<file path="src/rtl/fifo_arbiter_if.sv">
// rtl/fifo_arbiter_if.sv - handshake bundle between the arbiter and the shared fifo
interface fifo_arbiter_if #(
    parameter int WIDTH = 8
);
    logic             o_fifo_set;
    logic             o_fifo_get;
    logic [WIDTH-1:0] o_fifo_data;
    logic             i_fifo_set;
    logic             i_fifo_get;
    logic [WIDTH-1:0] i_fifo_data;

    modport master (
        output o_fifo_set, o_fifo_get, o_fifo_data,
        input  i_fifo_set, i_fifo_get, i_fifo_data
    );

    modport slave (
        input  o_fifo_set, o_fifo_get, o_fifo_data,
        output i_fifo_set, i_fifo_get, i_fifo_data
    );
endinterface

</file>
<file path="src/rtl/fifo_arbiter.sv">
// rtl/fifo_arbiter.sv - round-robin arbiter sharing one pulse-handshake fifo between two requesters
module fifo_arbiter #(
    parameter int WIDTH   = 8,
    parameter int DEPTH   = 256,
    parameter int TIMEOUT = 15
) (
    input  logic                   i_clk,
    input  logic                   i_rst,
    input  logic                   i_en,
    input  logic [1:0]             i_req,
    input  logic [1:0]             i_op,
    input  logic [2*WIDTH-1:0]     i_wdata,
    output logic [1:0]             o_ack,
    output logic [1:0]             o_err,
    output logic [WIDTH-1:0]       o_rdata,
    output logic [$clog2(DEPTH):0] o_count,
    output logic                   o_full,
    output logic                   o_empty,
    output logic                   o_fault,
    fifo_arbiter_if.master         fifo
);
    localparam int CW = $clog2(DEPTH) + 1;
    localparam int TW = $clog2(TIMEOUT + 1);

    typedef enum logic [1:0] {IDLE, ISSUE, WAIT, DONE} state_t;

    state_t           state, state_n;
    logic             ptr, gnt_q, gnt_n;
    logic             op_q, err_q;
    logic [WIDTH-1:0] wdata_q;
    logic [TW-1:0]    tcnt;
    logic [1:0]       eligible;
    logic             any_req, op_sel, illegal, ack_in, timeout_hit, grant;

    always_comb begin
        eligible    = i_req & ~o_ack & ~o_err;
        any_req     = |eligible;
        gnt_n       = eligible[ptr] ? ptr : ~ptr;
        op_sel      = i_op[gnt_n];
        illegal     = op_sel ? o_full : o_empty;
        grant       = (state == IDLE) && i_en && any_req;
        ack_in      = op_q ? fifo.i_fifo_set : fifo.i_fifo_get;
        timeout_hit = (tcnt == TW'(TIMEOUT - 1));

        state_n = state;
        case (state)
            IDLE:    if (grant) state_n = illegal ? DONE : ISSUE;
            ISSUE:   state_n = WAIT;
            WAIT:    if (ack_in || timeout_hit) state_n = DONE;
            DONE:    state_n = IDLE;
            default: state_n = IDLE;
        endcase
    end

    always_ff @(posedge i_clk or posedge i_rst) begin
        if (i_rst) begin
            state   <= IDLE;
            ptr     <= 1'b0;
            gnt_q   <= 1'b0;
            op_q    <= 1'b0;
            err_q   <= 1'b0;
            wdata_q <= '0;
            tcnt    <= '0;
            o_count <= '0;
            o_rdata <= '0;
            o_fault <= 1'b0;
        end else begin
            state <= state_n;
            case (state)
                IDLE: begin
                    if (grant) begin
                        gnt_q   <= gnt_n;
                        ptr     <= ~gnt_n;
                        op_q    <= op_sel;
                        err_q   <= illegal;
                        wdata_q <= gnt_n ? i_wdata[2*WIDTH-1:WIDTH] : i_wdata[WIDTH-1:0];
                    end
                end
                ISSUE: tcnt <= '0;
                WAIT: begin
                    // A late ack wins over a timeout landing in the same cycle.
                    if (ack_in) begin
                        err_q <= 1'b0;
                        if (op_q) begin
                            o_count <= o_count + CW'(1);
                        end else begin
                            o_count <= o_count - CW'(1);
                            o_rdata <= fifo.i_fifo_data;
                        end
                    end else if (timeout_hit) begin
                        err_q   <= 1'b1;
                        o_fault <= 1'b1;
                    end else begin
                        tcnt <= tcnt + TW'(1);
                    end
                end
                default: ;
            endcase
        end
    end

    always_comb begin
        o_full           = (o_count == CW'(DEPTH));
        o_empty          = (o_count == '0);
        o_ack            = 2'b00;
        o_err            = 2'b00;
        if (state == DONE) begin
            if (err_q) o_err = gnt_q ? 2'b10 : 2'b01;
            else       o_ack = gnt_q ? 2'b10 : 2'b01;
        end
        fifo.o_fifo_set  = (state == ISSUE) && op_q;
        fifo.o_fifo_get  = (state == ISSUE) && !op_q;
        fifo.o_fifo_data = wdata_q;
    end
endmodule

</file>
<file path="src/flat_wrapper.sv">
// flat-port wrapper written by rule: the top's interface ports become plain ports
module fifo_arbiter_flat 
#(
    parameter int WIDTH   = 8,
    parameter int DEPTH   = 256,
    parameter int TIMEOUT = 15
)
  (i_clk, i_rst, i_en, i_req, i_op, i_wdata, o_ack, o_err, o_rdata, o_count, o_full, o_empty, o_fault, fifo_o_fifo_set, fifo_o_fifo_get, fifo_o_fifo_data, fifo_i_fifo_set, fifo_i_fifo_get, fifo_i_fifo_data);
  fifo_arbiter_if #(.WIDTH(WIDTH)) fifo_i ();
  input  logic i_clk;
  input  logic i_rst;
  input  logic i_en;
  input  logic [1:0] i_req;
  input  logic [1:0] i_op;
  input  logic [2*WIDTH-1:0] i_wdata;
  output logic [1:0] o_ack;
  output logic [1:0] o_err;
  output logic [WIDTH-1:0] o_rdata;
  output logic [$clog2(DEPTH):0] o_count;
  output logic o_full;
  output logic o_empty;
  output logic o_fault;
  output wire logic [$bits(fifo_i.o_fifo_set)-1:0] fifo_o_fifo_set;
  output wire logic [$bits(fifo_i.o_fifo_get)-1:0] fifo_o_fifo_get;
  output wire logic [$bits(fifo_i.o_fifo_data)-1:0] fifo_o_fifo_data;
  input wire logic [$bits(fifo_i.i_fifo_set)-1:0] fifo_i_fifo_set;
  input wire logic [$bits(fifo_i.i_fifo_get)-1:0] fifo_i_fifo_get;
  input wire logic [$bits(fifo_i.i_fifo_data)-1:0] fifo_i_fifo_data;
  assign fifo_o_fifo_set = fifo_i.o_fifo_set;
  assign fifo_o_fifo_get = fifo_i.o_fifo_get;
  assign fifo_o_fifo_data = fifo_i.o_fifo_data;
  assign fifo_i.i_fifo_set = fifo_i_fifo_set;
  assign fifo_i.i_fifo_get = fifo_i_fifo_get;
  assign fifo_i.i_fifo_data = fifo_i_fifo_data;
  fifo_arbiter #(.WIDTH(WIDTH), .DEPTH(DEPTH), .TIMEOUT(TIMEOUT)) u_core (.i_clk(i_clk), .i_rst(i_rst), .i_en(i_en), .i_req(i_req), .i_op(i_op), .i_wdata(i_wdata), .o_ack(o_ack), .o_err(o_err), .o_rdata(o_rdata), .o_count(o_count), .o_full(o_full), .o_empty(o_empty), .o_fault(o_fault), .fifo(fifo_i));
endmodule
</file>
<file path="config.mk">
export PLATFORM = ihp-sg13g2
export DESIGN_NAME = fifo_arbiter_flat
export DESIGN_NICKNAME = d
export VERILOG_FILES = /design/src/rtl/fifo_arbiter_if.sv /design/src/rtl/fifo_arbiter.sv /design/src/flat_wrapper.sv
export SDC_FILE = /design/constraint.sdc
export NUM_CORES = 1
export LEC_CHECK = 0
export ABC_AREA = 0
export ABC_CLOCK_PERIOD_IN_PS = 2500
export BUFFER_PORTS_ARGS = -buffer_cell sg13g2_buf_2
export CAP_MARGIN = 20
export CORE_MARGIN = 35
export CORE_UTILIZATION = 45
export DETAILED_ROUTE_END_ITERATION = 10
export PLACE_DENSITY = 0.68
export SLEW_MARGIN = 0
export SYNTH_ARGS = -nofsm -noshare
export SYNTH_HDL_FRONTEND = slang
export SYNTH_SLANG_ARGS = --single-unit
</file>
<file path="constraint.sdc">
create_clock -name i_clk -period 2.5 [get_ports i_clk]
set_clock_uncertainty 0.15 [all_clocks]
set_input_delay 0.375 -clock i_clk [delete_from_list [all_inputs] [get_ports i_clk]]
set_output_delay 0.375 -clock i_clk [all_outputs]
set_load 0.1 [all_outputs]
</file>
==> summary.txt, run 1 <==
Logic synthesis
  – Dominant cell by count in the synthesized netlist: dfrbpq_1
  – Synth unique cells: 31
  – Synth Cell Area: around 3600 um2
  – Commonest cells post-synth: dfrbpq_1 (36), mux2_1 (20), o21ai_1 (14), nand2_1 (12), nor2_1 (12)
  – Post-synthesis cell type with the largest combined area: dfrbpq_1
  – Synthesized area per cell: approximately 19 um2
  – Synth top area cells: dfrbpq_1 (49%), mux2_1 (10%), mux2_2 (5.0%)
  – #FFs+latches synth: 36
  – Yosys warnings: 1
  – Post-Syn Instances: around 190
  – Register area share after synthesis: approximately 49%
  – Syn nets: 224
  – Ys flop type: dfrbpq_1
  – Yosys top cell area share: between 40% and 50%

Floorplanning
  – Die area: around 25000 um2
  – Starting Density: just under 50%
  – Tap cells: 0
  – Die W: between 150 and 200 um
  – Core area: roughly 7400 um2
  – I/O pin total: 67
  – Cell Rows: 22
  – Die Ht: ~160 um

Hold path
  – Min-Delay Path Depth: 1
  – Min-Delay Startpoint: u_core.o_fault
  – Hold Path Class: reg2reg
  – WHS Endpoint: u_core.o_fault

STA
  – FMAX: about 580 MHz
  – Setup tns final: 0 ns
  – Tcrit/Tclk final: between 60% and 70%
  – Unrepaired setup endpoints after global routing: false
  – Slew Limit Headroom: slightly below 90%
  – Max-fanout violation count: 0
  – Worst Tran Pin Value: a little under 0.3 ns
  – Final Hold Vio Count: 0
  – Max-slew violations: 0
  – Final setup violation count: 0
  – Minimum clock period: approximately 1.7 ns
  – PnR worst setup slack: roughly 0.76 ns

Clock network
  – CTS buffer count: 9
  – Hold_buf cts: 0
  – Clock Pin Slew Worst Setup and Hold Paths: approximately 0.040 ns
  – CTS Buffer Depth: 2
  – Root Driver: buf_4
  – CTS sink cnt: 36
  – Cts repair resizes: 0
  – TritonCTS clock tree: done
  – Setup Fix Bufs, Post-CTS: 0
  – Max H-tree Level: 3
  – Worst skew pair latency: ~0.23 ns

Worst setup path
  – Startpoint types: flop
  – Reg-to-reg startpoint: u_core.state[1]
  – Worst Setup End Kind: output port
  – Critical path fanouts, max: 6
  – Crit Reg-Reg Endpoint: u_core.fifo.o_fifo_data[3]
  – Critical Path AT: roughly 1.2 ns
  – WS Path Type: reg2out
  – R2R cell count: 6
  – CP required: between 1.5 and 2 ns
  – Reg-to-reg slack, setup: 0.95 ns

GRT
  – First-pass GRT wire length: 12300 um
  – Metal3 GRT Util: under 10%
  – GR Overflow Total: 0
  – Grt peak-use layer: Metal2
  – Largest net degree at the start of global routing: 9
  – Metal4 usage: 0%
  – Gr usage total: about 4.4%
  – Vias in the first global route: 1687
  – Metal2 Use GR: ~12%
  – Antenna violations before repair: 0

Cells and area
  – Area grow syn2layout: 20.9%
  – Share of cells above drive strength 1: around a third
  – ANT cells: 0
  – Nets: about 310

Place
  – GP Congestion: around 0.51
  – Post-place setup slack: between 0.9 and 1 ns
  – Detail Placement HPWL: slightly below 7000 um
  – Port-buffer cells: 66

Drt
  – TritonRoute pass-1 iters: 4
  – DRT Wirelength: between 8000 and 9000 um
  – Routed length per instance: about 30 um
  – Routed vias/inst: 5.86
  – Final antenna-violating net count: 0
  – DR vias: about 1600
  – DR iter-0 viols: ~120
  – DRC: 0

Power and ir drop
  – Leakage power: 0.218 uW
  – PwrDens: around 730 nW/um2
  – Total power: 3170 uW
  – Worst IR Drop VDD: approximately 0.0059 V

Run
  – Max-Cap Viols: 0

Status
  – Status: finished, final reports clean
-- cell families (layout without fill, tap and decap cells) --
| group | count (synthesis) | count (layout) | synth area share [%] |
|---|---|---|---|
| AO/OA/AOI/OAI | 29 | 29 | 7.89 |
| XOR/XNOR | 11 | 11 | 4.45 |
| buffers and inverters | 14 | 100 | 3.89 |
| flip-flops | 36 | 36 | 49.1 |
| multiplexers | 29 | 29 | 15.1 |
| AND/OR/NAND/NOR | 72 | 72 | 19.5 |
-- placed cells by master, fill, tap and decap left out, types with 4 or more instances in the layout --
cell and instances:
buf_2 66, dfrbpq_1 36, mux2_1 20, o21ai_1 14, buf_1 14, nand2_1 12, nor2_1 12, inv_1 11
a21oi_1 11, mux2_2 9, buf_4 9, nand3_1 7, xnor2_1 7, or2_1 6, nand4_1 5, nor2b_1 4
xor2_1 4
-- state kept, by name (all words and copies together), names as in the netlist --
signal,flops
u_core.state,2
u_core.o_count,9
u_core.o_rdata,8
u_core.o_fault,1
u_core.ptr,1
u_core.fifo.o_fifo_data,8
u_core.err_q,1
u_core.gnt_q,1
u_core.op_q,1
u_core.tcnt,4
-- worst max-delay path, stage by stage (launching register included) --
cell and delay [ns]:
dfrbpq_1 0.23, nor4_2 0.31, nand2_1 0.14, nor2_1 0.07, buf_2 0.23
-- layer usage --
metal   up-vias  wire (um)  part of all wire, %
Metal3       21       3010                   36
Metal1      869          -                    -
Metal4        0        164                  2.0
Metal2      734       5110                   62
Metal5        -          0                    0
-- final cells by class --
| type | instances | area [um2] |
|---|---|---|
| clock buffer | 9 | 131 |
| clock inverter | 4 | 21.8 |
| fill | 387 | 3040 |
| inverter | 7 | 38.1 |
| multi-input combinational | 141 | 1690 |
| sequential | 36 | 1760 |
| timing repair buffer | 80 | 700 |
-- worst max-delay path by stage --
stage | depth (start not counted) | startpoint | to
after floorplan | 3 | u_core.o_count[1] | o_empty
after global placement | 7 | i_req[0] | u_core.fifo.o_fifo_data[6]
after detailed placement | 5 | i_req[1] | u_core.fifo.o_fifo_data[3]
after CTS | 4 | u_core.o_count[0] | o_empty
after global routing | 4 | u_core.o_count[0] | o_empty
final | 4 | u_core.o_count[0] | o_empty
-- report_power, final --
part / switching, uW / internal (uW)
registers: 156 / 1140
logic: 1130 / 465
clock network: 137 / 136
total: 1420 / 1750
-- through the flow --
stage | utilization [%] | instance area (um2) | hold WS [ns] | instances
final | 58.8 | 4340 | 0.163 | 277
after global routing | 58.8 | 4340 | 0.165 | 277
after CTS | 58.8 | 4340 | 0.165 | 277
after detailed placement | 56.7 | 4190 | 0.150 | 264
after global placement | 56.7 | 4190 | 0.149 | 264
after floorplan | - | 3590 | 0.141 | 191
No activity file was read; power rests on OpenSTA's default activity.
==> inputs of run 2 (changes only) <==
ABC_AREA = 1   (was 0)
ABC_CLOCK_PERIOD_IN_PS = 1400   (was 2500)
PLACE_DENSITY = 0.71   (was 0.68)
clock period = 1.4 ns   (was 2.5 ns; I/O delays follow)
==> summary.txt, run 2 <==
Status
  – Status: finished, final reports clean

Cells and area
  – Area grow syn2layout: 32.1%
  – Commonest non-fill, non-tap cell in the layout: buf_2
  – Fillers: 390
  – Commonest cells after routing, fill and taps aside: buf_2 (68), nand2_1 (47), inv_1 (30)
  – Nets: around 380
  – ANT cells: 0
  – Max FFs per register: 9
  – Most flops, register: u_core.o_count
  – Share of cells above drive strength 1: between 30% and 40%

Drt
  – Routed vias/inst: approximately 5.2
  – TritonRoute pass-1 iters: 4
  – Routed length per instance: around 24 um
  – DRC: 0
  – DR vias: about 1800
  – Final antenna-violating net count: 0
  – DR iter-0 viols: 125
  – DRT Wirelength: between 8000 and 9000 um

Power and ir drop
  – PwrDens: about 1300 nW/um2
  – Worst IR Drop VDD: between 0.008 and 0.009 V
  – Total power: 5980 uW
  – Leakage power: between 0.15 and 0.2 uW

Run
  – Max-Cap Viols: 0

Clock network
  – CTS sink cnt: 36
  – TritonCTS clock tree: done
  – Clock Pin Slew Worst Setup and Hold Paths: roughly 0.04 ns
  – CTS Buffer Depth: 2
  – Worst skew pair latency: around 0.23 ns
  – CTS buffer count: 9
  – Max H-tree Level: 3
  – Root Driver: buf_4

Place
  – Detail Placement HPWL: 6750 um
  – GP Congestion: about 0.5
  – Port-buffer cells: 66
  – Post-place setup slack: -0.0435 ns

STA
  – Tcrit/Tclk final: 95.9%
  – Slew Limit Headroom: 87.1%
  – Worst hold margin: roughly 0.011 ns
  – Max-slew violations: 0
  – Worst Tran Pin Value: between 0.3 and 0.4 ns
  – PnR worst setup slack: ~0.057 ns
  – Final setup violation count: 0
  – Max-fanout violation count: 0
  – FMAX: 744 MHz
  – Final Hold Vio Count: 0
  – Minimum clock period: between 1 and 1.5 ns

Logic synthesis
  – Post-Syn Instances: roughly 240
  – Yosys top cell area share: approximately half
  – Synthesized area per cell: 15.0 um2
  – Syn nets: between 200 and 300
  – Dominant cell by count in the synthesized netlist: nand2_1
  – Post-synthesis cell type with the largest combined area: dfrbpq_1
  – Yosys warnings: 1
  – Synth top area cells: dfrbpq_1 (50%), nand2_1 (11%), a21oi_1 (4.9%)
  – #FFs+latches synth: 36
  – Synth Cell Area: between 3000 and 4000 um2
  – Synth unique cells: 26
  – Ys flop type: dfrbpq_1
  – Register area share after synthesis: between 40% and 50%
  – Commonest cells post-synth: nand2_1 (53), dfrbpq_1 (36), inv_1 (28), nor2_1 (21), a21oi_1 (19)

Worst setup path
  – Startpoint types: flop
  – WS Path Type: reg2reg
  – Worst stage delay on the critical path: ~0.2 ns
  – Slowest-stage cell, CP: dfrbpq_2
  – Most used cell along the critical path: nor2_1
  – CP Buf/Inv Count: 3
  – Critical Path AT: about 1.3 ns
  – Crit path max-delay family: simple AND/OR/NAND/NOR gates
  – Critical path fanouts, max: 7
  – Worst Setup End Kind: flop
  – Crit-path cells: buf_2, inv_4, nand2_1, o21ai_1, nor2_1, nor2b_2, a21oi_1, nor2_1, inv_1, a22oi_1
  – CP required: roughly 1.4 ns

GRT
  – Antenna violations before repair: 0
  – Vias in the first global route: approximately 1800
  – Gr usage total: 4.38%
  – First-pass GRT wire length: between 10000 and 15000 um
  – Largest net degree at the start of global routing: 9
  – GR Overflow Total: 0

Hold path
  – Hold Path Class: in2reg

Floorplanning
  – Cell Rows: 22
  – Die Ht: roughly 160 um
  – Die W: between 150 and 200 um
  – Tap cells: 0
  – I/O pin total: 67
  – Starting Density: between 40% and 50%
  – Core area: ~7300 um2
  – Die area: ~25000 um2
## run 2: cell count changes after synthesis, moves of 3 or more
cell and change:
a21oi_1 +8, a221oi_1 -3, and3_1 -3, buf_8 -3, inv_1 +21, mux2_1 -12
mux2_2 -9, nand2_1 +41, nand2b_1 +3, nand3_1 +8, nand4_1 -3, nor2_1 +9
o21ai_1 -6, or2_1 -6
## run 2: where the power goes
group / switching [uW] / internal, uW
Combinational: 2270 / 954
Clock: 243 / 244
Sequential: 203 / 2060
## run 2: path summary, 6_finish.rpt
path / depth (start not counted) / slack, ns / to / startpoint
worst max-delay path: 10 / 0.06 / u_core.tcnt[1] / u_core.op_q
worst min-delay path: 3 / 0.01 / u_core.fifo.o_fifo_data[0] / i_wdata[8]
worst max register to register: 10 / 0.06 / u_core.tcnt[1] / u_core.op_q
worst min register to register: 1 / 0.14 / u_core.o_fault / u_core.o_fault
max in group asynchronous: 4 / 0.60 / u_core.o_count[1] / i_rst
min in group asynchronous: 2 / 0.18 / u_core.fifo.o_fifo_data[5] / i_rst
## run 2: cell families (layout without fill, tap and decap cells)
kind of cell / count (synthesis) / after routing / share of synthesized area [%]
AO/OA/AOI/OAI: 30 / 30 / 7.87
buffers and inverters: 34 / 145 / 6.69
XOR/XNOR: 12 / 12 / 4.91
AND/OR/NAND/NOR: 116 / 116 / 26.8
multiplexers: 8 / 8 / 4.09
flip-flops: 36 / 36 / 49.7
## run 2: metrics by stage
stage,area [um2],TNS [ns],instances,util [%]
4_1_cts,4510,0,335,61.4
3_3_place_gp,4300,-0.0384,320,58.5
6_report,4690,0,347,63.9
2_1_floorplan,3580,0,236,-
5_1_grt,4690,-0.0722,347,63.9
3_5_place_dp,4300,-0.120,320,58.5
## run 2: area by class of cell
class	count	area (um2)	area share, %
flip-flops and latches	36	1780	37.9
multi-input cells	166	1610	34.2
repair buffers	102	976	20.8
inverters	30	178	3.79
clock buffers	9	131	2.79
clock inverters	4	21.8	0.464
## run 2: worst min-delay path: cells and delay by family
kind	cells	cell delay, ns
buffers and inverters	1	0.06
AND/OR/NAND/NOR	2	0.08
## run 2: what timing repair did
action,4_1_cts,5_1_grt
resized for setup,5,18
setup endpoints to repair,8,23
pin swaps,0,7
hold buffers,1,1
setup buffers,1,11
cloned,0,0
hold endpoints to repair,1,1
## run 2: routing by layer
layer | vias up | global-route usage (%) | share of wire [%] | wire length, um
Metal4 | 0 | 0 | 1.6 | 136
Metal1 | 1003 | - | - | -
Metal3 | 24 | 7.12 | 41 | 3430
Metal5 | - | 0 | 0 | 0
Metal2 | 781 | 10.7 | 58 | 4860
==> inputs of run 3 (changes only) <==
--- a/config.mk
+++ b/config.mk
@@ -9,7 +9,7 @@
 export ABC_CLOCK_PERIOD_IN_PS = 1400
 export BUFFER_PORTS_ARGS = -buffer_cell sg13g2_buf_2
-export CAP_MARGIN = 20
 export CORE_MARGIN = 35
 export CORE_UTILIZATION = 45
+export CTS_BUF_LIST = sg13g2_buf_4
 export DETAILED_ROUTE_END_ITERATION = 10
 export PLACE_DENSITY = 0.71
--- a/constraint.sdc
+++ b/constraint.sdc
@@ -3,3 +3,3 @@
 set_input_delay 0.21 -clock i_clk [delete_from_list [all_inputs] [get_ports i_clk]]
 set_output_delay 0.21 -clock i_clk [all_outputs]
-set_load 0.1 [all_outputs]
+set_load 0.02 [all_outputs]
==> summary.txt, run 3 (synthesized netlist as in run 2, its figures left out) <==
Floorplanning
  – Die W: 159 um
  – Tap cells: 0
  – Core area: approximately 7300 um2
  – Starting Density: slightly below 50%
  – Die area: approximately 25000 um2
  – Cell Rows: 22
  – I/O pin total: 67
  – Die Ht: about 160 um

Run
  – Max-Cap Viols: 0

Power and ir drop
  – Flop pwr share: a little under half
  – Worst IR Drop VDD: 0.00892 V
  – NetSw: approximately 1600 uW
  – Clock network fraction of design power: ~10%
  – Internal: 3220 uW
  – Sw frac: about a third
  – PwrDens: 1050 nW/um2
  – Leakage power: approximately 0.20 uW
  – Combinational cell fraction of total power: a little over two fifths

Clock network
  – Max H-tree Level: 3
  – Clock Pin Slew Worst Setup and Hold Paths: roughly 0.04 ns
  – TritonCTS clock tree: done
  – Root Driver: buf_4
  – CTS Buffer Depth: 2
  – CTS sink cnt: 36
  – Worst skew pair latency: around 0.22 ns
  – CTS buffer count: 9

Worst setup path
  – WS Path Type: reg2out
  – Crit-path cells: buf_2, nor4_2, and2_2, nand2_2, inv_2, buf_8
  – Startpoint types: flop
  – CP required: about 1.0 ns
  – Critical Path AT: just under 1 ns
  – Worst stage delay on the critical path: roughly 0.19 ns
  – Critical path fanouts, max: 4
  – Worst Setup End Kind: output port
  – Slowest-stage cell, CP: dfrbpq_2

GRT
  – Antenna violations before repair: 0
  – First-pass GRT wire length: between 10000 and 15000 um
  – GR Overflow Total: 0
  – Vias in the first global route: around 1800
  – Gr usage total: ~4.6%
  – Largest net degree at the start of global routing: 9

Drt
  – DR vias: 1788
  – DR iter-0 viols: 95
  – DRC: 0
  – Final antenna-violating net count: 0
  – Routed length per instance: between 20 and 30 um
  – Routed vias/inst: between 5 and 6
  – TritonRoute pass-1 iters: 4
  – DRT Wirelength: between 8000 and 9000 um

STA
  – Tcrit/Tclk final: 96.6%
  – Worst Tran Pin Value: roughly 0.32 ns
  – FMAX: roughly 740 MHz
  – Final Hold Vio Count: 0
  – Max-slew violations: 0
  – Setup tns final: 0 ns
  – Final setup violation count: 0
  – Max-fanout violation count: 0
  – Slew Limit Headroom: approximately 87%
  – Minimum clock period: 1.35 ns

Cells and area
  – Post-layout instance area: between 4000 and 5000 um2
  – Cell Count, Final, Fillers Out: ~340
  – Max FFs per register: 9
  – ANT cells: 0
  – Commonest non-fill, non-tap cell in the layout: buf_2
  – Nets: around 370
  – Area grow syn2layout: 29.9%
  – Most flops, register: u_core.o_count
  – Share of cells above drive strength 1: approximately a third
  – Commonest cells after routing, fill and taps aside: buf_2 (65), nand2_1 (49), inv_1 (30)

Place
  – Instance area at placement: 4300 um2
  – Inst Count DP: 322
  – Port-buffer cells: 66
  – Detail Placement HPWL: roughly 7000 um
  – GP Congestion: 0.534

Status
  – Status: finished, final reports clean

Hold path
  – Hold Path Class: in2reg
-- run 3: per-layer routing --
| metal | share of wire [%] | global-route usage [%] | wire (um) |
|---|---|---|---|
| Metal2 | 52 | 10.6 | 4480 |
| Metal4 | 1.7 | 0 | 146 |
| Metal3 | 46 | 7.95 | 4020 |
| Metal5 | 0 | 0 | 0 |
-- run 3: path summary, 6_finish.rpt --
kind | start | to | slack [ns] | cells past startpoint
setup / recovery | u_core.o_count[2] | o_empty | 0.05 | 6
hold / removal | i_wdata[10] | u_core.fifo.o_fifo_data[2] | 0.02 | 3
setup reg to reg | u_core.op_q | u_core.o_count[8] | 0.09 | 8
hold reg to reg | u_core.o_fault | u_core.o_fault | 0.14 | 1
max in group asynchronous | i_rst | u_core.fifo.o_fifo_data[6] | 0.64 | 3
min in group asynchronous | i_rst | u_core.state[0] | 0.16 | 2
-- run 3: power groups by stage --
stage          registers [uW]  clock network, uW  logic [uW]
6_report                 2310                480        2050
5_1_grt                  2360                534        2280
4_1_cts                  2290                491        2040
3_5_place_dp             2290                  0        2010
3_3_place_gp             2280                  0        1970
2_1_floorplan            2440                  0        1160
-- run 3: worst max-delay path: cells and delay by family, from the launching register on --
kind                   cells  cell delay, ns
AND/OR/NAND/NOR            3            0.35
buffers and inverters      3            0.22
flip-flops                 1            0.19
-- run 3: stage by stage --
stage	setup WS [ns]	util [%]	hold WS, ns	power [uW]
2_1_floorplan	0.134	-	0.131	3600
3_3_place_gp	0.0606	58.6	0.125	4260
3_5_place_dp	0.0150	58.6	0.132	4310
4_1_cts	0.0000111	61.2	0.00280	4820
5_1_grt	-0.0328	62.8	0.00505	5170
6_report	0.0471	62.8	0.0170	4840
-- run 3: repair_timing --
| item | in CTS | in global routing |
|---|---|---|
| gates resized for setup | 5 | 17 |
| gates cloned | 0 | 0 |
| setup endpoints to repair | 2 | 9 |
| setup buffers | 0 | 5 |
| pin swaps | 1 | 4 |
| hold buffers | 1 | 1 |
| hold endpoints to repair | 1 | 1 |
-- run 3: layout make-up --
class | count | area (um2)
fill | 408 | 2730
sequential | 36 | 1780
multi-input combinational | 166 | 1590
timing repair buffer | 96 | 922
inverter | 30 | 174
clock buffer | 9 | 131
clock inverter | 4 | 21.8
